--- src/rtl/cpu_param_pkg.sv ---
// cpu_param_pkg: opcode values, FSM states and instruction field positions
// shared by the cpu_param core and its register file.
package cpu_param_pkg;

    // Instruction layout: four byte-wide fields, each given by its LSB.
    localparam int FIELD_W = 8;
    localparam int OP_LSB  = 24;
    localparam int RD_LSB  = 16;   // also the branch/jump offset
    localparam int RS1_LSB = 8;
    localparam int RS2_LSB = 0;    // also the immediate

    localparam logic [7:0] OP_LOADI = 8'h00;
    localparam logic [7:0] OP_MOV   = 8'h01;
    localparam logic [7:0] OP_ADD   = 8'h02;
    localparam logic [7:0] OP_SUB   = 8'h03;
    localparam logic [7:0] OP_AND   = 8'h04;
    localparam logic [7:0] OP_OR    = 8'h05;
    localparam logic [7:0] OP_J     = 8'h06;
    localparam logic [7:0] OP_BEQ   = 8'h07;
    localparam logic [7:0] OP_BNE   = 8'h08;
    localparam logic [7:0] OP_LWD   = 8'h09;
    localparam logic [7:0] OP_LWI   = 8'h0A;
    localparam logic [7:0] OP_SWD   = 8'h0B;
    localparam logic [7:0] OP_SWI   = 8'h0C;
    localparam logic [7:0] OP_SLL   = 8'h0D;
    localparam logic [7:0] OP_SRL   = 8'h0E;
    localparam logic [7:0] OP_HALT  = 8'hFF;

    typedef enum logic [1:0] {
        ST_RUN  = 2'd0,
        ST_MEM  = 2'd1,
        ST_HALT = 2'd2
    } state_t;

    function automatic logic is_load_op(input logic [7:0] op);
        return (op == OP_LWD) || (op == OP_LWI);
    endfunction

    function automatic logic is_store_op(input logic [7:0] op);
        return (op == OP_SWD) || (op == OP_SWI);
    endfunction

endpackage

--- src/rtl/cpu_param_regfile.sv ---
// cpu_param_regfile: NREG x DATA_W registers, two asynchronous read ports,
// one synchronous write port, asynchronous clear.
module cpu_param_regfile #(
    parameter int DATA_W = 8,
    parameter int NREG   = 8,
    parameter int IDX_W  = $clog2(NREG)
) (
    input  logic              clk,
    input  logic              rst,
    input  logic              we,
    input  logic [IDX_W-1:0]  waddr,
    input  logic [DATA_W-1:0] wdata,
    input  logic [IDX_W-1:0]  raddr1,
    input  logic [IDX_W-1:0]  raddr2,
    output logic [DATA_W-1:0] rdata1,
    output logic [DATA_W-1:0] rdata2
);

    logic [DATA_W-1:0] regs [NREG];

    // Register array: cleared by reset, one write per clock.
    // NOTE: every entry is reset, which keeps this in flops rather than a RAM
    // macro; that is required because reset must clear all registers at once.
    always_ff @(posedge clk or posedge rst) begin
        if (rst) begin
            for (int i = 0; i < NREG; i++) begin
                regs[i] <= '0;
            end
        end else if (we) begin
            regs[waddr] <= wdata;
        end
    end

    // Reads see the array before the edge, so a same-cycle write returns the old value.
    assign rdata1 = regs[raddr1];
    assign rdata2 = regs[raddr2];

endmodule

--- src/rtl/cpu_param.sv ---
// cpu_param: multi-cycle core. ALU and branch instructions finish in RUN in one
// cycle; loads/stores spend at least one cycle in MEM; HALT freezes the core.
module cpu_param
    import cpu_param_pkg::*;
#(
    parameter int DATA_W = 8,
    parameter int NREG   = 8
) (
    input  logic              CLK,
    input  logic              RESET,
    output logic [31:0]       PC,
    input  logic [31:0]       INSTRUCTION,
    input  logic              INSTR_BUSYWAIT,
    output logic              MEM_READ,
    output logic              MEM_WRITE,
    output logic [DATA_W-1:0] MEM_ADDRESS,
    output logic [DATA_W-1:0] MEM_WRITEDATA,
    input  logic [DATA_W-1:0] MEM_READDATA,
    input  logic              MEM_BUSYWAIT,
    output logic              HALTED
);

    localparam int         IDX_W       = $clog2(NREG);
    localparam logic [8:0] SHIFT_LIMIT = 9'(DATA_W);

    state_t            state, state_next;
    logic [31:0]       ir, instr, pc_next, pc_plus4, br_target;
    logic [7:0]        opcode, rd_f, rs1_f, rs2_f;
    logic [DATA_W-1:0] rs1_val, rs2_val, imm_ext, wdata;
    logic              we, is_load, is_store, shift_zero;
    logic              unused_fields;

    // While in MEM, decode the copy captured on entry so the memory request
    // stays stable no matter what the fetch bus does.
    assign instr  = (state == ST_MEM) ? ir : INSTRUCTION;
    assign opcode = instr[OP_LSB  +: FIELD_W];
    assign rd_f   = instr[RD_LSB  +: FIELD_W];
    assign rs1_f  = instr[RS1_LSB +: FIELD_W];
    assign rs2_f  = instr[RS2_LSB +: FIELD_W];

    // Register indices use only the low bits; the rest are ignored.
    assign unused_fields = ^{rd_f, rs1_f, rs2_f};

    assign imm_ext    = DATA_W'($signed(rs2_f));
    assign pc_plus4   = PC + 32'd4;
    assign br_target  = pc_plus4 + (32'($signed(rd_f)) << 2);
    assign shift_zero = ({1'b0, rs2_f} >= SHIFT_LIMIT);
    assign is_load    = is_load_op(opcode);
    assign is_store   = is_store_op(opcode);

    cpu_param_regfile #(
        .DATA_W (DATA_W),
        .NREG   (NREG),
        .IDX_W  (IDX_W)
    ) u_regfile (
        .clk    (CLK),
        .rst    (RESET),
        .we     (we),
        .waddr  (rd_f[IDX_W-1:0]),
        .wdata  (wdata),
        .raddr1 (rs1_f[IDX_W-1:0]),
        .raddr2 (rs2_f[IDX_W-1:0]),
        .rdata1 (rs1_val),
        .rdata2 (rs2_val)
    );

    // Memory strobes come straight from the state, so reset drops them at once.
    assign MEM_READ      = (state == ST_MEM) && is_load;
    assign MEM_WRITE     = (state == ST_MEM) && is_store;
    assign MEM_ADDRESS   = ((opcode == OP_LWD) || (opcode == OP_SWD)) ? rs2_val : imm_ext;
    assign MEM_WRITEDATA = rs1_val;
    assign HALTED        = (state == ST_HALT);

    // Next state, next PC and register write for the current instruction.
    // NOTE: every output of this block gets a default first, so no path
    // leaves one unassigned and no latch is inferred.
    always_comb begin
        state_next = state;
        pc_next    = PC;
        we         = 1'b0;
        wdata      = '0;
        case (state)
            ST_RUN: begin
                if (!INSTR_BUSYWAIT) begin
                    pc_next = pc_plus4;
                    case (opcode)
                        OP_LOADI: begin we = 1'b1; wdata = imm_ext;           end
                        OP_MOV:   begin we = 1'b1; wdata = rs1_val;           end
                        OP_ADD:   begin we = 1'b1; wdata = rs1_val + rs2_val; end
                        OP_SUB:   begin we = 1'b1; wdata = rs1_val - rs2_val; end
                        OP_AND:   begin we = 1'b1; wdata = rs1_val & rs2_val; end
                        OP_OR:    begin we = 1'b1; wdata = rs1_val | rs2_val; end
                        OP_SLL:   begin we = 1'b1; wdata = shift_zero ? '0 : (rs1_val << rs2_f); end
                        OP_SRL:   begin we = 1'b1; wdata = shift_zero ? '0 : (rs1_val >> rs2_f); end
                        OP_J:     pc_next = br_target;
                        OP_BEQ:   if (rs1_val == rs2_val) pc_next = br_target;
                        OP_BNE:   if (rs1_val != rs2_val) pc_next = br_target;
                        OP_LWD, OP_LWI, OP_SWD, OP_SWI: begin
                            pc_next    = PC;
                            state_next = ST_MEM;
                        end
                        OP_HALT: begin
                            pc_next    = PC;
                            state_next = ST_HALT;
                        end
                        default: ;   // unknown opcode: plain PC+4
                    endcase
                end
            end
            ST_MEM: begin
                if (!MEM_BUSYWAIT) begin
                    we         = is_load;
                    wdata      = MEM_READDATA;
                    pc_next    = pc_plus4;
                    state_next = ST_RUN;
                end
            end
            ST_HALT: ;
            default: state_next = ST_RUN;
        endcase
    end

    // State, PC and captured instruction registers.
    // NOTE: non-blocking assignments here so every register samples the
    // pre-edge values computed above, independent of statement order.
    always_ff @(posedge CLK or posedge RESET) begin
        if (RESET) begin
            state <= ST_RUN;
            PC    <= '0;
            ir    <= '0;
        end else begin
            state <= state_next;
            PC    <= pc_next;
            if (state == ST_RUN) begin
                ir <= INSTRUCTION;
            end
        end
    end

endmodule

--- config.mk ---
export PLATFORM = ihp-sg13g2
export DESIGN_NAME = cpu_param
export DESIGN_NICKNAME = d
export VERILOG_FILES = /design/src/rtl/cpu_param_pkg.sv /design/src/rtl/cpu_param_regfile.sv /design/src/rtl/cpu_param.sv
export SDC_FILE = /design/constraint.sdc
export NUM_CORES = 1
export LEC_CHECK = 0
export BUFFER_PORTS_ARGS = -buffer_cell sg13g2_buf_4
export CAP_MARGIN = 20
export CORE_MARGIN = 20
export CORE_UTILIZATION = 50
export DETAILED_ROUTE_END_ITERATION = 8
export PLACE_DENSITY = 0.69
export SLEW_MARGIN = 20
export SYNTH_ARGS = -nofsm -noshare
export SYNTH_HDL_FRONTEND = slang
export SYNTH_SLANG_ARGS = --single-unit
--- constraint.sdc ---
create_clock -name CLK -period 3.2 [get_ports CLK]
set_input_delay 0.16 -clock CLK [delete_from_list [all_inputs] [get_ports CLK]]
set_output_delay 0.16 -clock CLK [all_outputs]
set_load 0.02 [all_outputs]
* Word level (Yosys, flattened, before mapping)
Index checks and enable logic that the tools add are counted.
Cells by class: reduce and logical (&&, ||, !) cells 14, add/subtract/negate cells 4, $lt $le $gt $ge 5, equality and inequality tests 23, bitwise operators 6, shift-type cells 2, mux-type cells 31
Operators by type and width (number):
- 32-bit two-way mux | 5
- 32-bit case mux with 4 select lines | 1
- 8-bit two-way mux | 10
- 64-bit bitwise mux | 1
- 32-bit case mux with 2 select lines | 1
- 8-bit case mux with 8 select lines | 1
- 8-bit by 4-bit equality test with 1-bit output (second input constant) | 7
- 8-bit binary-select mux with 3-bit select | 2
- 32-bit by 3-bit adder with 32-bit output (second input constant) | 1
- 32-bit adder | 1
- 8-bit by 3-bit equality test with 1-bit output (second input constant) | 4
- 8-bit demux with 3-bit select | 1
- 8-bit by 2-bit equality test with 1-bit output (second input constant) | 2
- 8-bit case mux with 2 select lines | 1
- 4-bit greater-or-equal comparator (second input constant) | 3
- 3-bit NOT with 4-bit output | 3
- 8-bit adder | 1
- 8-bit bitwise AND | 1
- 8-bit by 1-bit equality test with 1-bit output (second input constant) | 1
- 8-bit equality test | 1
- 8-bit equality test (second input constant) | 1
- 8-bit by 4-bit greater-or-equal comparator with 1-bit output (second input constant) | 1
- 8-bit logical NOT | 1
- 8-bit != test | 1
- 23 further kinds | 33
Storage, ports and cells: input bits 44, word-level logic and storage cells 96, register bits 130

* Depth between registers and ports, before layout
Gate-level depths: netlist (run 1).
depth in word-level cells 12, depth in mapped cells 21, mapped depth without buffers 13

* Modules after synthesis
Synthesis (run 1) repeated with hierarchy kept, for this count alone.
Unflattened totals: cells, all modules 1209, area, all modules 19050.1 µm²
By module, submodules not included:
- cpu_param | times used 1, cells an instance 1004, area an instance 12872.1 µm², seq. area each 2890.3 µm²
- cpu_param_regfile | times used 1, cells an instance 205, area an instance 6178.0 µm², seq. area each 3135.3 µm²

* Least setup slack after synthesis (run 1)
No wires, ideal clock.
kind register -> register, start register state[1], end register PC[13], path buffers 8, clock period less this slack 2552 ps, stages on the path, launching flop included 21, data required time 3072 ps, setup slack 648 ps, arrival 2424 ps, library setup time 128 ps, cells stage by stage dfrbpq_1 -> buf_8 -> nand2b_2 -> buf_8 -> mux2_1 -> buf_4 -> buf_8 -> mux4_1 -> mux2_1 -> buf_4 -> xor2_1 -> or4_1 -> or3_1 -> buf_4 -> a221oi_1 -> buf_4 -> nor2_2 -> buf_8 -> o21ai_1 -> a21oi_1 -> o21ai_1
On the way: word-level cells in the longest chain between the ends 11
Ends and longest elaborated chain:
- start: declaration | line cpu_param.sv:26 | state_t state, state_next;
- start signal: assignment | line cpu_param.sv:132 | state <= state_next;
- 2-bit by 1-bit equality test with 1-bit output (*) | line cpu_param.sv:35 | assign instr = (state == ST_MEM) ? ir : INSTRUCTION;
- 32-bit two-way mux (*) | line cpu_param.sv:35
- 3-bit NOT with 4-bit output (implied by the code) (*) | line cpu_param_regfile.sv:35 | assign rdata1 = regs[raddr1];
- 8-bit binary-select mux with 3-bit select (*) | line cpu_param_regfile.sv:35
- 8-bit two-way mux (implied by the code) (*) (2 in series) | line cpu_param_regfile.sv:35
- via MEM_WRITEDATA[3] | line cpu_param.sv:17 | output logic [DATA_W-1:0] MEM_WRITEDATA,
- 8-bit equality test or 8-bit != test (tied branches) | line cpu_param.sv:96, cpu_param.sv:97
- 32-bit two-way mux (on tied branches) | line cpu_param.sv:96, cpu_param.sv:97
- 32-bit case mux with 4 select lines (*) | line cpu_param.sv:86 | case (opcode)
- 32-bit two-way mux (*) | line cpu_param.sv:84 | if (!INSTR_BUSYWAIT) begin
- 32-bit case mux with 2 select lines (*) | line cpu_param.sv:82 | case (state)
- end signal: assignment | line cpu_param.sv:133 | PC <= pc_next;
- end: declaration | line cpu_param.sv:11 | output logic [31:0] PC,
Mark *: on every way through the listed nets, which the timed path passes. The rest lies on a longest branch. The select of a mux whose other input is x is not followed. A chain may end at the register's enable or synchronous reset.

* Worst setup path after layout (run 1)
start register state[1], end register u_regfile.regs[58] (netlist bit)
On the way: word-level cells in the longest chain between the ends 12
Ends and longest elaborated chain:
- branches (longest 12 deep; another with 8-bit subtractor)
- end signal: indexed assignment | line cpu_param_regfile.sv:30 | regs[waddr] <= wdata;
- end: declaration | line cpu_param_regfile.sv:19 | logic [DATA_W-1:0] regs [NREG];
Several ways; the timed one is not identified. The select of a mux whose other input is x is not followed.

==> metrics, run 1 <==
Static Leakage 1170 nW; die width around 240 um; maxcap violations 0; Power Dens Cells between 200 and 250 nW/um2; die area 57500 um2; max-fanout violation count 1; clk buf depth 3; VDD IR max approximately 4.9 mV; routed vias/inst approximately 6.9; Syn Area/Cell ~15 um2; WL per Instance ~30 um; arrival time worst endpoint roughly 3.3 ns; Clock Pin Slew Worst Setup and Hold Paths ~0.020 ns; TritonRoute pass-1 iters 4; Remaining Overflow, GRT 0; final wirelength ~46 mm; sequential power share about two fifths; WP data required between 3 and 4 ns; pre-CTS setup slack 0.144 ns; # port buffers a little under 90; unrepaired setup endpoints after global routing no; Detailed Place HPWL about 36 mm; Synth-to-Final Area Change 15.3%; share of the synthesized area in the top cell type 30.2%; worst slew pin tran 0.528 ns; H-tree depth 5; Hold Vio Cnt, Final 0; status finished, violations left; internal power between 0.004 and 0.005 W; residual DRC count 0; root buffer cell buf_8; Total GRT Usage a little over 10%; Netlist cell types 42; Core ar. between 30000 and 40000 um2; synth warn 1; minimum clock period after layout ~3 ns; Logic pwr share a little over a fifth; Reg2Reg Setup Slack about 0.19 ns; number of diodes 0; Total Neg Setup Slack 0 ns; #FFs+latches synth between 100 and 150; final setup fails 0; DR vias 10700; Hold Path Class input port to register; commonest non-fill, non-tap cells in the layout buf_1 (156), mux2_1 (153), o21ai_1 (135); FP Rows 52; top cells by area, synth dfrbpq_1 (30%), mux2_1 (14%), o21ai_1 (6.1%); final setup margin roughly 0.19 ns; global-route wire length before repair 71.4 mm; Crit Path Category register to register; largest net degree at the start of global routing 17; IO Count 95; Clock Power Share between 30 and 40%; post-route ant nets 0; Syn Inst Count ~1400; commonest non-fill, non-tap cell in the layout buf_1; First DRT Iteration DRCs between 700 and 800; total CTS buffers between 40 and 50; gp weighted congestion 0.526; register area share after synthesis a little under a third; fin crit share 94.1%; Fin Clk Skew 0.0199 ns; Max Freq about 0.33 GHz; failing checks max-fanout violations; TritonCTS Sinks between 100 and 150; clock insertion delay at the later pin of the skew report roughly 0.38 ns; Tap Count 0; die height ~240 um; Final #Nets between 1500 and 2000; Net Sw Power 0.00136 W; initial core utilization between 50 and 60%; initial antenna violation count 0; CTS tree done; max-slew violations 0; Net Sw Frac about a quarter; share of cells above drive strength 1 approximately 11%; largest area contributor in the netlist dfrbpq_1; Max-slew headroom 78.9%; Synth Cell Area 20000 um2; vias in the first global route approximately 11000; CP Capture Type register; critical-path maximum fanout 8; crit start category register
==> worst paths after layout <==
check,start,end,cells past startpoint
worst max register to register,state[1],u_regfile.regs[58],18
worst min register to register,PC[31],PC[31],1
worst max-delay path,state[1],u_regfile.regs[58],18
max in group asynchronous,RESET,u_regfile.regs[38],6
min in group asynchronous,RESET,u_regfile.regs[59],2
worst min-delay path,INSTR_BUSYWAIT,state[0],4
==> cell families (layout without fill, tap and decap cells) <==
| group | after synthesis | count (layout) | synth area share, % |
|---|---|---|---|
| AOI/OAI and AO/OA | 283 | 283 | 14.3 |
| and+or+nand+nor | 487 | 487 | 21.8 |
| muxes | 181 | 181 | 19.2 |
| other | 1 | 2 | 0.0364 |
| buffers and inverters | 215 | 406 | 9.54 |
| xor gates and xnor gates | 68 | 68 | 4.94 |
| DFF | 123 | 123 | 30.2 |
==> critical path, stage by stage, from the launching register on <==
cell and delay (ns):
dfrbpq_1 0.17, nand2b_2 0.17, buf_8 0.13, buf_1 0.08, mux2_1 0.14, buf_4 0.15
buf_1 0.13, nor2_1 0.05, a221oi_1 0.15, nand2_1 0.21, inv_1 0.19, buf_1 0.23
o21ai_1 0.08, o21ai_1 0.10, a22oi_1 0.10, xor2_1 0.11, a221oi_1 0.10, o21ai_1 0.42
mux2_1 0.21
==> sequential cells by signal, summed over array words and instances (netlist names) <==
name            count
PC                 30
ir                 27
state               2
u_regfile.regs     64
==> Yosys cell counts (all sizes together) <==
cell type / n
and2: 32
a22oi: 41
a21o: 17
a21oi: 65
mux2: 154
nor2: 103
nor2b: 19
mux4: 27
nand4: 26
nand2b: 16
nor3: 39
o21ai: 135
nor4: 22
xnor2: 45
or3: 8
and4: 8
or4: 6
tielo: 1
nand3: 42
and3: 13
or2: 24
nand3b: 8
dfrbpq: 123
a221oi: 25
inv: 63
xor2: 23
buf: 152
nand2: 121
==> per-stage QoR <==
step / instance area, um2 / hold slack, ns / total power (W) / utilization, % / cells
5_1_grt: 23000 / 0.0382 / 0.00580 / 58.8 / 1550
2_1_floorplan: 20000 / 0.256 / 0.00317 / - / 1359
3_5_place_dp: 21000 / 0.272 / 0.00347 / 53.6 / 1465
3_3_place_gp: 21000 / 0.270 / 0.00345 / 53.6 / 1465
6_report: 23000 / 0.0373 / 0.00560 / 58.8 / 1550
4_1_cts: 23000 / 0.00207 / 0.00560 / 58.6 / 1546
==> cell type report <==
cell class | instances | area, um2
Timing Repair Buffer | 289 | 3050
Multi-Input combinational cell | 1019 | 12000
Tie cell | 2 | 14.5
Fill cell | 2080 | 16100
Clock inverter | 5 | 27.2
Inverter | 63 | 357
Clock buffer | 49 | 1500
Sequential cell | 123 | 6030
==> timing repair <==
item / 4_1_cts / 5_1_grt
resized for setup: 0 / 2
endpoints found under the setup margin: 0 / 42
hold endpoints to repair: 27 / 1
setup buffers: 0 / 3
hold buffers: 27 / 1
==> power by group through the flow <==
stage	Clock, W	Combinational [W]	Sequential [W]
2_1_floorplan	0	0.000830	0.00234
3_3_place_gp	0	0.00111	0.00234
3_5_place_dp	0	0.00113	0.00234
4_1_cts	0.00211	0.00116	0.00233
5_1_grt	0.00219	0.00127	0.00234
6_report	0.00210	0.00117	0.00233
==> metal layers <==
layer / global-route usage (%) / up-vias / wire [um]
Metal5: 0 / - / 26
Metal4: 0.0301 / 8 / 2350
Metal3: 17.0 / 414 / 21100
Metal2: 25.2 / 4979 / 22300
Metal1: - / 5280 / -
Note: power is estimated with default switching activity, not from simulation.
==> inputs of run 2 (changes only) <==
PLACE_DENSITY = default   (was 0.69)
PLACE_DENSITY_LB_ADDON = 0.25   (was default)
==> run 2 against run 1 <==
- die area unchanged
- the run still ends with max-fanout violations unresolved
- global-route usage increased by 0.15 points
- maximum frequency decreased by 1.1%
- non-clock buffer count increased by 3
- sequential cell count unchanged
- routed wire length increased by 1.2%
- sequential power about the same
- sequential share of layout area decreased by 0.16 points
- combinational power about the same
==> metrics, run 2 (synthesized netlist as in run 1, its figures left out) <==
residual DRC count 0 (unchanged); initial antenna violation count 0 (unchanged); Static Leakage 1160 nW (was 1170 nW); TritonCTS Sinks 123 (unchanged); fin util 59.1% (was 58.8%); total CTS buffers 49 (unchanged); maxcap violations 0 (unchanged); max-slew violations 0 (unchanged); Clock Power Share 37.5% (was 37.6%); number of diodes 0 (unchanged); Fin Clk Skew 0.00824 ns (was 0.0199 ns); max-fanout violation count 1 (unchanged); critical-path maximum fanout 8 (unchanged); internal power 0.00425 W (was 0.00424 W); Reg2Reg Setup Slack 0.16 ns (was 0.19 ns); IO Count 95 (unchanged); die width 240 um (unchanged); Power Dens Cells 242 nW/um2 (was 243 nW/um2); clock insertion delay at the later pin of the skew report 0.37 ns (was 0.38 ns); VDD IR max 5.33 mV (was 4.86 mV); failing checks max-fanout violations (unchanged); final instance area 23100 um2 (was 23000 um2); fin crit share 95.1% (was 94.1%); global-route wire length before repair 71.8 mm (was 71.4 mm); Hold Vio Cnt, Final 0 (unchanged); Core ar. 39200 um2 (unchanged); Clock Pin Slew Worst Setup and Hold Paths 0.02 ns (about the same); DR vias 10700 (about the same); Net Sw Frac 24.1% (was 24.2%); Detailed Place HPWL 35.7 mm (was 35.5 mm); Remaining Overflow, GRT 0 (unchanged); origin of the critical flop-to-flop path state[0] (was state[1]); gp weighted congestion 0.534 (was 0.526); Hold EP state[0] (unchanged); Crit Path Category register to register (unchanged); clk buf depth 3 (unchanged); share of cells above drive strength 1 12.3% (was 11.2%); final wirelength 46.3 mm (was 45.8 mm); hold path start INSTR_BUSYWAIT (unchanged); worst-case reg-to-reg path depth 16 (was 18); sequential power share 41.6% (about the same); crit-path cells nand2b_2 -> buf_1 -> mux2_2 -> buf_8 -> mux2_1 -> mux4_1 -> buf_1 -> and2_1 -> nand4_1 -> nand4_1 -> a21o_1 -> a221oi_1 -> or3_1 -> nand4_1 -> buf_1 -> mux2_1 (was nand2b_2 -> buf_8 -> buf_1 -> mux2_1 -> buf_4 -> buf_1 -> nor2_1 -> a221oi_1 -> nand2_1 -> inv_1 -> buf_1 -> o21ai_1 -> o21ai_1 -> a22oi_1 -> xor2_1 -> a221oi_1 -> o21ai_1 -> mux2_1); status finished, violations left (unchanged); routed vias/inst 6.89 (about the same); Critical Path Source state[0] (was state[1]); Logic pwr share 20.9% (was 20.8%); biggest regs u_regfile.regs (64), PC (30), ir (27) (unchanged); TritonRoute pass-1 iters 4 (unchanged); delay of the slowest critical-path stage 0.27 ns (was 0.42 ns); root buffer cell buf_8 (unchanged); final setup fails 0 (unchanged); initial core utilization 51.0% (unchanged); WL per Instance 29.8 um (was 29.5 um); Hold Path Class input port to register (unchanged); vias in the first global route 10600 (was 10500); Post-Place Cell Area 21000 um2 (about the same); commonest non-fill, non-tap cells in the layout mux2_1 (148), buf_1 (146), o21ai_1 (135) (was buf_1 (156), mux2_1 (153), o21ai_1 (135)); worst slew pin tran 0.472 ns (was 0.528 ns); CTS tree done (unchanged); Total GRT Usage 10.5% (was 10.3%); commonest non-fill, non-tap cell in the layout mux2_1 (was buf_1); Max-slew headroom 81.2% (was 78.9%); Net Sw Power 0.00135 W (was 0.00136 W); H-tree depth 5 (unchanged); Final Hold Slack 0.0367 ns (was 0.0373 ns); CP max stage cell mux4_1 (was o21ai_1); worst hold path depth 4 (unchanged); Total Neg Setup Slack 0 ns (unchanged); WP data required 3.45 ns (about the same); minimum clock period after layout 3.04 ns (was 3.01 ns); max FFs per register 64 (unchanged); Biggest register u_regfile.regs (unchanged); Synth-to-Final Area Change 16.0% (was 15.3%); die height 240 um (unchanged); reg-to-reg critical path endpoint u_regfile.regs[15] (was u_regfile.regs[58]); Max Freq 0.329 GHz (was 0.332 GHz); largest net degree at the start of global routing 17 (unchanged); First DRT Iteration DRCs 679 (was 765); Tap Count 0 (unchanged); crit start category register (unchanged); # port buffers 87 (unchanged); total power 0.00560 W (about the same); Fill cells 2098 (was 2080); post-route ant nets 0 (unchanged); FP Rows 52 (unchanged); arrival time worst endpoint 3.29 ns (was 3.26 ns); die area 57500 um2 (unchanged); CP Capture Type register (unchanged); Final #Nets 1594 (was 1591)
[run 2: cell count changes in the layout (fill, tap and decap cells not counted), sizes merged]
cell  previous run  this run
buf            310       313
[run 2: worst max-delay path, delay by kind of cell, from the launching register on]
kind                   cells  cell delay, ns
AO/OA/AOI/OAI              2            0.43
buffers and inverters      4            0.64
flip-flops                 1            0.23
multiplexers               4            0.84
AND/OR/NAND/NOR            6            0.76
[run 2: cell type report]
type	count	area (um2)	share of cell area [%]
clock buffers	49	1500	6.50
clock inverters	5	27.2	0.118
inverters	63	359	1.55
multi-input cells	1019	12000	52.0
flip-flops and latches	123	6030	26.0
tie cells	2	14.5	0.0627
repair buffers	292	3180	13.8
[run 2: power groups by stage]
stage | logic, W | clock network, W | registers (W)
final | 0.00117 | 0.00210 | 0.00233
after global routing | 0.00128 | 0.00219 | 0.00234
after CTS | 0.00115 | 0.00211 | 0.00233
after detailed placement | 0.00112 | 0 | 0.00234
after global placement | 0.00111 | 0 | 0.00234
after floorplan | 0.000830 | 0 | 0.00234
[run 2: worst max-delay path by stage]
stage                         end  slack (ns)
5_1_grt        u_regfile.regs[55]       -0.01
6_report       u_regfile.regs[15]        0.16
3_3_place_gp               PC[10]        0.10
2_1_floorplan              PC[13]        0.65
4_1_cts                    PC[13]        0.01
3_5_place_dp               PC[13]        0.03
[run 2: timing repair]
item / CTS / global route
hold buffers: 28 / 0
setup buffers: 0 / 11
setup endpoints to repair: 0 / 82
resized for setup: 0 / 8
hold endpoints to repair: 28 / 0
[run 2: metrics by stage]
stage	worst slack [ns]	cells
finish	0.156	1553
global route	-0.0142	1553
CTS	0.0123	1542
detailed placement	0.0278	1460
global placement	0.102	1460
floorplan	0.648	1359
[run 2: layer usage]
metal	global-route usage, %	wire length, um	up-vias	share of wire, %
Metal5	0	36	-	0.078
Metal4	0.0528	2240	4	4.8
Metal3	17.4	21400	373	46
Metal2	25.3	22600	5029	49
Metal1	-	-	5289	-
==> inputs of run 3 (changes only) <==
CELL_PAD_IN_SITES_DETAIL_PLACEMENT = 0   (was default)
CELL_PAD_IN_SITES_GLOBAL_PLACEMENT = 1   (was default)
CORE_UTILIZATION = 49   (was 50)
clock period = 3 ns   (was 3.2 ns; I/O delays follow)
==> run 3 against run 2 <==
- the run still ends with max-fanout violations unresolved
- clock power is 7% higher
- power increased by 7.0%
- maximum frequency up 7.6%
- critical path depth up 1
- clock skew rose by 0.0088 ns
- largest power group unchanged
==> metrics, run 3 (synthesized netlist as in run 1, its figures left out) <==
failing checks max-fanout violations (unchanged); worst slew pin tran 0.553 ns (was 0.472 ns); final instance area 23400 um2 (was 23100 um2); arrival time worst endpoint 3.08 ns (was 3.29 ns); residual DRC count 0 (unchanged); IO Count 95 (unchanged); reg-to-reg critical path endpoint PC[31] (was u_regfile.regs[15]); WP data required 3.25 ns (was 3.45 ns); DR vias 10600 (was 10700); Largest delay share family, worst path simple AND/OR/NAND/NOR gates (was multiplexers); fin crit share 94.3% (was 95.1%); clk buf depth 3 (unchanged); FP Rows 52 (unchanged); initial antenna violation count 0 (unchanged); CP max stage cell mux4_1 (unchanged); H-tree depth 5 (unchanged); number of diodes 0 (unchanged); Hold Vio Cnt, Final 0 (unchanged); maxcap violations 0 (unchanged); VDD IR max 8.68 mV (was 5.33 mV); initial core utilization 50.4% (was 51.0%); area of the multi-input gates 12100 um2 (was 12000 um2); Final Hold Slack 0.0496 ns (was 0.0367 ns); Power Dens Cells 257 nW/um2 (was 242 nW/um2); total CTS buffers 49 (unchanged); max FFs per register 64 (unchanged); Final #Nets 1620 (was 1594); crit-path cells nand2b_2 -> buf_4 -> mux2_2 -> buf_4 -> mux4_1 -> mux2_1 -> xor2_1 -> buf_1 -> nand2b_1 -> nor4_1 -> a221oi_1 -> buf_2 -> nor2_2 -> buf_1 -> nand3_1 -> o21ai_1 -> xor2_1 (was nand2b_2 -> buf_1 -> mux2_2 -> buf_8 -> mux2_1 -> mux4_1 -> buf_1 -> and2_1 -> nand4_1 -> nand4_1 -> a21o_1 -> a221oi_1 -> or3_1 -> nand4_1 -> buf_1 -> mux2_1); largest net degree at the start of global routing 17 (unchanged); TritonCTS Sinks 123 (unchanged); hold path start INSTR_BUSYWAIT (unchanged); Static Leakage 1170 nW (was 1160 nW); status finished, violations left (unchanged); worst-case reg-to-reg path depth 17 (was 16); die area 58500 um2 (was 57500 um2); Core ar. 39600 um2 (was 39200 um2); routed vias/inst 6.68 (was 6.89); Fill cells 2155 (was 2098); Sequential Area 6030 um2 (unchanged); commonest non-fill, non-tap cell in the layout buf_1 (was mux2_1); final setup fails 0 (unchanged); global-route wire length before repair 72.2 mm (was 71.8 mm); CP Capture Type register (unchanged); Crit Path Category register to register (unchanged); commonest non-fill, non-tap cells in the layout buf_1 (159), mux2_1 (148), o21ai_1 (135) (was mux2_1 (148), buf_1 (146), o21ai_1 (135)); worst hold path depth 4 (unchanged); # port buffers 87 (unchanged); fin util 58.9% (was 59.1%); biggest regs u_regfile.regs (64), PC (30), ir (27) (unchanged); max-fanout violation count 1 (unchanged); Reg2Reg Setup Slack 0.17 ns (was 0.16 ns); worst path buffer plus inverter count 5 (was 4); Remaining Overflow, GRT 0 (unchanged); die width 242 um (was 240 um); minimum clock period after layout 2.83 ns (was 3.04 ns); WL per Instance 29.8 um (about the same); max-slew violations 0 (unchanged); final wirelength 47.0 mm (was 46.3 mm); crit start category register (unchanged); root buffer cell buf_8 (unchanged); CTS tree done (unchanged); Max Freq 0.353 GHz (was 0.329 GHz); post-route ant nets 0 (unchanged); die height 242 um (was 240 um); gp weighted congestion 0.500 (was 0.534); Synth-to-Final Area Change 17.0% (was 16.0%); Biggest register u_regfile.regs (unchanged); origin of the critical flop-to-flop path state[0] (unchanged); Total GRT Usage 10.4% (was 10.5%); vias in the first global route 10600 (about the same); critical-path maximum fanout 7 (was 8); Tap Count 0 (unchanged); Detailed Place HPWL 36.3 mm (was 35.7 mm); Hold EP state[1] (was state[0]); delay of the slowest critical-path stage 0.24 ns (was 0.27 ns); Max-slew headroom 77.9% (was 81.2%); Post-Place Cell Area 21100 um2 (was 21000 um2); First DRT Iteration DRCs 600 (was 679); Fin Clk Skew 0.0170 ns (was 0.00824 ns); Hold Path Class input port to register (unchanged); Clock Pin Slew Worst Setup and Hold Paths 0.02 ns (about the same); share of cells above drive strength 1 13.0% (was 12.3%); clock insertion delay at the later pin of the skew report 0.37 ns (about the same); TritonRoute pass-1 iters 4 (unchanged)
## run 3: worst max path at each step
| stage | endpoint | from | cells after the start | slack [ns] |
|---|---|---|---|---|
| floorplan | PC[13] | state[1] | 20 | 0.45 |
| global placement | u_regfile.regs[33] | state[1] | 16 | 0.07 |
| detailed placement | PC[25] | state[0] | 15 | -0.0004 |
| global route | u_regfile.regs[61] | state[0] | 17 | -0.0003 |
| CTS | PC[17] | state[0] | 16 | 0.006 |
| finish | PC[31] | state[0] | 17 | 0.17 |
## run 3: layer usage
layer	up-vias	part of all wire (%)	wire length (um)	global-route usage (%)
Metal5	-	0.040	19	0
Metal4	2	2.8	1330	0.0822
Metal3	246	46	21700	17.4
Metal2	4980	51	23900	25.0
Metal1	5327	-	-	-
## run 3: area by class of cell
cell class	count	area share [%]
Multi-Input combinational cell	1019	51.6
Timing Repair Buffer	318	14.5
Sequential cell	123	25.8
Clock buffer	49	6.44
Clock inverter	5	0.117
Tie cell	2	0.0621
Inverter	63	1.53
## run 3: repair_timing
item,in CTS,in global routing
endpoints found under the hold margin,28,0
pin swaps,0,12
hold buffers,29,0
resized for setup,1,26
setup buffers,3,15
endpoints found under the setup margin,9,85
## run 3: power by group
group	switching, W	total, W	internal [W]
Clock	0.000668	0.00225	0.00158
Combinational	0.000686	0.00126	0.000578
Sequential	0.000107	0.00248	0.00237
Total	0.00146	0.00599	0.00453
## run 3: stage by stage
stage / cells / setup TNS (ns) / setup slack (ns) / power [W]
floorplan: 1359 / 0 / 0.448 / 0.00338
global placement: 1478 / 0 / 0.0668 / 0.00370
detailed placement: 1478 / -0.000411 / -0.000411 / 0.00371
CTS: 1564 / 0 / 0.00636 / 0.00598
global route: 1579 / -0.000288 / -0.000288 / 0.00622
finish: 1579 / 0 / 0.171 / 0.00599
## run 3: worst min-delay path, delay by kind of cell
| kind | cells | cell delay, ns |
|---|---|---|
| AND/OR/NAND/NOR | 1 | 0.04 |
| AO/OA/AOI/OAI | 1 | 0.07 |
| buffers and inverters | 2 | 0.12 |
